--- src/rtl/trace_pkg.sv ---
// Shared types and helpers for the trace replay driver.
package trace_pkg;

  localparam int CYCLE_W = 32;

  typedef enum logic [1:0] {
    IDLE   = 2'd0,
    RUN    = 2'd1,
    FINISH = 2'd2
  } state_t;

  // Increment that sticks at all-ones instead of wrapping.
  function automatic logic [CYCLE_W-1:0] sat_inc(input logic [CYCLE_W-1:0] v);
    logic [CYCLE_W-1:0] r;
    if (v == {CYCLE_W{1'b1}}) begin
      r = v;
    end else begin
      r = v + {{(CYCLE_W-1){1'b0}}, 1'b1};
    end
    return r;
  endfunction

endpackage

--- src/rtl/trace_mem.sv ---
// Stimulus store: register array, synchronous write, combinational read.
module trace_mem
  import trace_pkg::*;
#(
  parameter int WIDTH = 8,
  parameter int DEPTH = 16,
  localparam int AW = $clog2(DEPTH)
) (
  input  logic             clock,
  input  logic             wr_en,
  input  logic [AW-1:0]    wr_addr,
  input  logic [WIDTH-1:0] wr_data,
  input  logic [AW-1:0]    rd_addr,
  output logic [WIDTH-1:0] rd_data
);

  logic [WIDTH-1:0] mem_q [DEPTH];

  // Contents are deliberately left out of reset.
  always_ff @(posedge clock) begin
    if (wr_en) begin
      mem_q[wr_addr] <= wr_data;
    end
  end

  assign rd_data = mem_q[rd_addr];

endmodule

--- src/rtl/trace_replay_driver.sv ---
// Replays stored per-cycle input vectors into a miter, counting cycles and
// latching the first cycle on which the miter reports a failure.
module trace_replay_driver
  import trace_pkg::*;
#(
  parameter int WIDTH        = 8,
  parameter int DEPTH        = 16,
  parameter int STOP_ON_FAIL = 1,
  localparam int AW = $clog2(DEPTH)
) (
  input  logic               clock,
  input  logic               reset,
  input  logic               wr_en,
  input  logic [AW-1:0]      wr_addr,
  input  logic [WIDTH-1:0]   wr_data,
  input  logic               start,
  input  logic [AW:0]        len,
  input  logic               loop,
  input  logic               abort,
  input  logic               fail,
  output logic [WIDTH-1:0]   stim,
  output logic               stim_valid,
  output logic               genclock,
  output logic [CYCLE_W-1:0] cycle,
  output logic               busy,
  output logic               done,
  output logic               fail_seen,
  output logic [CYCLE_W-1:0] fail_cycle
);

  localparam logic [AW:0] DEPTH_L = (AW+1)'(DEPTH);
  localparam logic [AW:0] ONE_L   = (AW+1)'(1'b1);

  state_t             state_q, state_d;
  logic [AW-1:0]      idx_q, idx_d;
  logic [AW:0]        len_q, len_d;
  logic               loop_q, loop_d;
  logic [CYCLE_W-1:0] cycle_q, cycle_d;
  logic [CYCLE_W-1:0] fail_cycle_q, fail_cycle_d;
  logic [WIDTH-1:0]   stim_q, stim_d;
  logic               stim_valid_q, stim_valid_d;
  logic               genclock_q, genclock_d;
  logic               busy_q, busy_d;
  logic               done_q, done_d;
  logic               fail_seen_q, fail_seen_d;

  logic               mem_we_s;
  logic [AW-1:0]      rd_addr_s;
  logic [WIDTH-1:0]   rd_data_s;
  logic [WIDTH-1:0]   rd_word_s;
  logic [AW:0]        len_clamped_s;
  logic               last_s;
  logic               fail_hit_s;

  assign mem_we_s      = wr_en && (state_q == IDLE);
  assign len_clamped_s = (len > DEPTH_L) ? DEPTH_L : len;
  assign last_s        = ({1'b0, idx_q} == (len_q - ONE_L));
  assign fail_hit_s    = fail && stim_valid_q && !fail_seen_q;
  assign rd_addr_s     = ((state_q == RUN) && !last_s) ? (idx_q + AW'(1'b1)) : '0;
  // Forward a same-edge write so start+write to address 0 replays the new word.
  assign rd_word_s     = (mem_we_s && (wr_addr == rd_addr_s)) ? wr_data : rd_data_s;

  trace_mem #(
    .WIDTH (WIDTH),
    .DEPTH (DEPTH)
  ) u_mem (
    .clock   (clock),
    .wr_en   (mem_we_s),
    .wr_addr (wr_addr),
    .wr_data (wr_data),
    .rd_addr (rd_addr_s),
    .rd_data (rd_data_s)
  );

  // Next-state and next-output logic for the replay sequencer.
  always_comb begin
    state_d      = state_q;
    idx_d        = idx_q;
    len_d        = len_q;
    loop_d       = loop_q;
    cycle_d      = cycle_q;
    stim_d       = stim_q;
    fail_seen_d  = fail_seen_q;
    fail_cycle_d = fail_cycle_q;
    stim_valid_d = 1'b0;
    genclock_d   = 1'b0;
    busy_d       = 1'b0;
    done_d       = 1'b0;
    case (state_q)
      IDLE: begin
        if (start) begin
          len_d        = len_clamped_s;
          loop_d       = loop;
          fail_seen_d  = 1'b0;
          fail_cycle_d = '0;
          cycle_d      = '0;
          idx_d        = '0;
          busy_d       = 1'b1;
          if (len_clamped_s == '0) begin
            state_d = FINISH;
            done_d  = 1'b1;
          end else begin
            state_d      = RUN;
            stim_d       = rd_word_s;
            stim_valid_d = 1'b1;
            genclock_d   = 1'b1;
          end
        end else begin
          state_d = IDLE;
        end
      end
      RUN: begin
        if (abort) begin
          state_d = IDLE;
        end else begin
          if (fail_hit_s) begin
            fail_seen_d  = 1'b1;
            fail_cycle_d = cycle_q;
          end else begin
            fail_seen_d  = fail_seen_q;
          end
          // Fail-stop outranks end-of-length; a failing last state still records.
          if ((fail_hit_s && (STOP_ON_FAIL != 0)) || (last_s && !loop_q)) begin
            state_d = FINISH;
            done_d  = 1'b1;
            busy_d  = 1'b1;
          end else begin
            state_d      = RUN;
            idx_d        = rd_addr_s;
            cycle_d      = sat_inc(cycle_q);
            stim_d       = rd_word_s;
            stim_valid_d = 1'b1;
            genclock_d   = 1'b1;
            busy_d       = 1'b1;
          end
        end
      end
      FINISH: begin
        state_d = IDLE;
      end
      default: begin
        state_d = IDLE;
      end
    endcase
  end

  // State and registered outputs.
  always_ff @(posedge clock) begin
    if (reset) begin
      state_q      <= IDLE;
      idx_q        <= '0;
      len_q        <= '0;
      loop_q       <= 1'b0;
      cycle_q      <= '0;
      stim_q       <= '0;
      stim_valid_q <= 1'b0;
      genclock_q   <= 1'b0;
      busy_q       <= 1'b0;
      done_q       <= 1'b0;
      fail_seen_q  <= 1'b0;
      fail_cycle_q <= '0;
    end else begin
      state_q      <= state_d;
      idx_q        <= idx_d;
      len_q        <= len_d;
      loop_q       <= loop_d;
      cycle_q      <= cycle_d;
      stim_q       <= stim_d;
      stim_valid_q <= stim_valid_d;
      genclock_q   <= genclock_d;
      busy_q       <= busy_d;
      done_q       <= done_d;
      fail_seen_q  <= fail_seen_d;
      fail_cycle_q <= fail_cycle_d;
    end
  end

  assign stim       = stim_q;
  assign stim_valid = stim_valid_q;
  assign genclock   = genclock_q;
  assign cycle      = cycle_q;
  assign busy       = busy_q;
  assign done       = done_q;
  assign fail_seen  = fail_seen_q;
  assign fail_cycle = fail_cycle_q;

endmodule

--- config.mk ---
export PLATFORM = ihp-sg13g2
export DESIGN_NAME = trace_replay_driver
export DESIGN_NICKNAME = d
export VERILOG_FILES = /design/src/rtl/trace_pkg.sv /design/src/rtl/trace_mem.sv /design/src/rtl/trace_replay_driver.sv
export SDC_FILE = /design/constraint.sdc
export NUM_CORES = 1
export LEC_CHECK = 0
export ABC_CLOCK_PERIOD_IN_PS = 2350
export BUFFER_PORTS_ARGS = -buffer_cell sg13g2_buf_2
export CORE_MARGIN = 20
export CORE_UTILIZATION = 35
export CTS_CLUSTER_DIAMETER = 40
export DETAILED_ROUTE_END_ITERATION = 7
export MAX_ROUTING_LAYER = Metal4
export PLACE_DENSITY_LB_ADDON = 0.05
export SLEW_MARGIN = 10
export SYNTH_ARGS = -nofsm -noshare
export SYNTH_HDL_FRONTEND = slang
export SYNTH_SLANG_ARGS = --single-unit
--- constraint.sdc ---
create_clock -name clock -period 2.35 [get_ports clock]
set_input_delay 0.1175 -clock clock [delete_from_list [all_inputs] [get_ports clock]]
set_output_delay 0.1175 -clock clock [all_outputs]
set_load 0.01 [all_outputs]
==> impl_metrics.env <==
export IMPL_net_switching_power_mw=2.216
export IMPL_cts_sinks=214
export IMPL_core_mm2=0.05613
export IMPL_yosysWarnings=1
export IMPL_synth_seq_cells=214
export IMPL_synth_mux_area_fraction=0.1308
export IMPL_path_class="reg2reg"
export IMPL_fin_crit_ps=2089
export IMPL_drv_fanout=0
export IMPL_dr_wl_metal3_um=20900
export IMPL_io_pins=101
export IMPL_n_fill_cell=3358
export IMPL_fin_cells=1543
export IMPL_synth_compound_area_frac=0.1057
export IMPL_grt_max_degree=9
export IMPL_die_h_um=279.8
export IMPL_clock_latency_ps=330
export IMPL_routed_wl_um=45140
export IMPL_vias_per_cell=5.677
export IMPL_fin_crit_sh=0.8890
export IMPL_drt_iter0_drc=348
export IMPL_gr_total_overflow=0
export IMPL_finClkSkew_ps=11.12
export IMPL_drc=0
export IMPL_synthCells=1114
export IMPL_rsz0062_at_grt="no"
export IMPL_place_inst=1427
export IMPL_grt_usage=0.1040
export IMPL_area_growth_syn_to_layout_pct=27.91
export IMPL_ys_seq_area_frac=0.5211
export IMPL_grt_pass1_vias=9283
export IMPL_hold_violations=0
export IMPL_crit_arrival_ps=2260
export IMPL_drive_above_1_share=0.1413
export IMPL_die_area_mm2=0.07827
export IMPL_cp_cell_sequence="xnor2_1 > o21ai_1 > a221oi_1 > buf_1 > a21oi_1 > buf_1 > a221oi_1 > nor3_1 > nor4_1"
export IMPL_p_int_mw=10.26
export IMPL_diodes=0
export IMPL_wl_per_cell_um=29.26
export IMPL_p_sw_frac=0.1776
export IMPL_ant_nets=0
export IMPL_vias=8759
export IMPL_clock_root_buffer="buf_8"
export IMPL_p_seq_frac=0.471
export IMPL_yosys_area_share_simple=0.1725
export IMPL_tightestPinTransition_ps=554.0
export IMPL_start_util=0.3584
export IMPL_p_leak_nw=2050
export IMPL_routabilityCongestion=0.5922
export IMPL_ys_flop_type="dfrbpq_1"
export IMPL_setup_violations_final=0
export IMPL_cts_buffer_depth=3
export IMPL_wl_metal4_um=577
export IMPL_numCtsBuffers=63
export IMPL_netlist_area_mm2=0.02012
export IMPL_ctsHtreeMaxLevel=3
export IMPL_cp_end_kind="flip-flop"
export IMPL_dieWidth_um=279.8
export IMPL_cp_slowest_stage_delay_ps=280
export IMPL_synth_comb_area_leader="simple AND/OR/NAND/NOR gates"
export IMPL_tritoncts="done"
export IMPL_path_max_fanout=7
export IMPL_synth_xor_area_share=0.004329
export IMPL_path_clk_slew_ps=20
export IMPL_row_count=62
export IMPL_io_buffers=100
export IMPL_maxSlewViolCount=0
export IMPL_critPathSlowestCell="a21oi_1"
export IMPL_drt_metal2_wl_um=23670
export IMPL_startpoint_type="flip-flop"
export IMPL_fmax_mhz=478.7
export IMPL_holdCritPathClass="in2reg"
export IMPL_antenna_found_initial=0
export IMPL_grt_pass1_wl_um=67500
export IMPL_dp_hpwl_um=34560
export IMPL_required_ps=2520
export IMPL_max_cap_violations=0
export IMPL_drtPass1Iterations=5
export IMPL_ys_types=37
export IMPL_status="completed"
export IMPL_slew_headroom=0.7790
export IMPL_tns_ps=0
export IMPL_p_clk_frac=0.458
export IMPL_synth_area_per_cell_um2=18.06
export IMPL_p_comb_frac=0.071
export IMPL_peakVddDrop_mv=8.626
export IMPL_fin_nets=1527
export IMPL_tapCellCount=0
export IMPL_powerDensity_mw_per_mm2=484.8
routing by layer:
| metal | global-route usage | share of wire | vias to the layer above |
|---|---|---|---|
| Metal5 | - | 0 | - |
| Metal4 | 0 | 0.013 | 0 |
| Metal3 | 0.1258 | 0.46 | 100 |
| Metal2 | 0.1805 | 0.52 | 3991 |
| Metal1 | - | - | 4668 |
timing repair:
action                                 CTS  global route
endpoints found under the hold margin    7             0
hold buffers                             7             0
setup endpoints to repair                0             7
gates resized for setup                  0             0
setup buffers                            0             4
layout make-up:
type | count | area (um^2) | area share
Sequential cell | 214 | 10480 | 0.4074
Multi-Input combinational cell | 749 | 8315 | 0.3231
Clock buffer | 76 | 3012 | 0.1170
Timing Repair Buffer | 234 | 2007 | 0.07798
Tie cell | 214 | 1553 | 0.06035
Clock inverter | 29 | 217.7 | 0.008460
Inverter | 27 | 147.0 | 0.005711
cells by family after synthesis:
group | after synthesis
muxes | 145
other | 1
and+or+nand+nor | 380
xor gates and xnor gates | 6
DFF | 214
AOI/OAI and AO/OA | 218
buffers and inverters | 150
power groups by stage:
stage | combinational (mW) | sequential (mW) | clock (mW)
after floorplan | 0.677 | 5.84 | 0
after global placement | 0.876 | 5.92 | 0
after detailed placement | 0.878 | 5.92 | 0
after CTS | 0.896 | 5.89 | 5.76
after global routing | 0.994 | 5.93 | 5.94
final | 0.885 | 5.88 | 5.71
cells in the final DEF (no fill, tap or decap), types with 12 or more instances in the layout:
cell,count
nor2_1,66
inv_1,37
dfrbpq_1,214
mux2_1,145
a221oi_1,15
a21o_1,12
inv_2,12
nor2b_1,18
nand3_1,46
a21oi_1,107
nand2_1,75
nand3b_1,17
buf_8,22
buf_2,109
nor3_1,28
nand2b_1,41
nand4_1,23
tiehi,214
o21ai_1,77
buf_1,114
buf_16,56
nor4_1,15
flip-flops by register name, summed over array words and instances (netlist names):
name,cells
fail_seen,1
u_mem.mem_q,128
busy,1
cycle,32
genclock,1
len_q,5
idx_q,4
loop_q,1
stim,8
fail_cycle,32
state_q,1
metrics by stage:
step	utilization	hold slack, ps	area, um^2	total power [mW]	worst slack, ps
final	0.4585	35.43	25740	12.48	260.9
after CTS	0.4578	6.626	25700	12.55	95.89
after floorplan	-	223.3	21670	6.522	589.3
after detailed placement	0.3982	287.0	22360	6.802	120.3
after global routing	0.4585	3.076	25740	12.86	41.38
after global placement	0.3982	282.7	22360	6.800	168.5
worst max-delay path, delay by kind of cell, from the launching register on:
family,cells,cell delay (ps)
xor gates and xnor gates,1,140
and+or+nand+nor,2,260
DFF,1,270
AOI/OAI and AO/OA,4,820
buffers and inverters,2,440
path summary, 6_finish.rpt:
path	slack (ps)	to	from	cells after the start
worst max-delay path	260	stim[1]	idx_q[3]	9
worst min-delay path	40	u_mem.mem_q[8][4]	wr_data[4]	2
worst max register to register	260	stim[1]	idx_q[3]	9
worst min register to register	290	fail_cycle[0]	fail_cycle[0]	2
cell usage after synthesis (4+ instances only):
library cell / instances / area share
nor2_1: 66 / 0.024
a22oi_1: 4 / 0.0022
nor2b_1: 18 / 0.0081
and2_1: 9 / 0.0041
nand2b_1: 41 / 0.018
mux2_1: 145 / 0.13
a21oi_1: 107 / 0.048
inv_1: 27 / 0.0073
nand3b_1: 17 / 0.011
a21o_1: 12 / 0.0076
nand2_1: 75 / 0.027
or2_1: 10 / 0.0045
nor3_1: 28 / 0.013
a221oi_1: 15 / 0.011
buf_2: 20 / 0.0090
o21ai_1: 77 / 0.035
and3_1: 9 / 0.0057
or3_1: 6 / 0.0038
dfrbpq_1: 214 / 0.52
or4_1: 8 / 0.0058
nor4_1: 15 / 0.0081
buf_8: 11 / 0.013
buf_4: 8 / 0.0058
nand3_1: 46 / 0.021
nand4_1: 23 / 0.012
buf_1: 84 / 0.030
(Power assumes the default switching activity.)
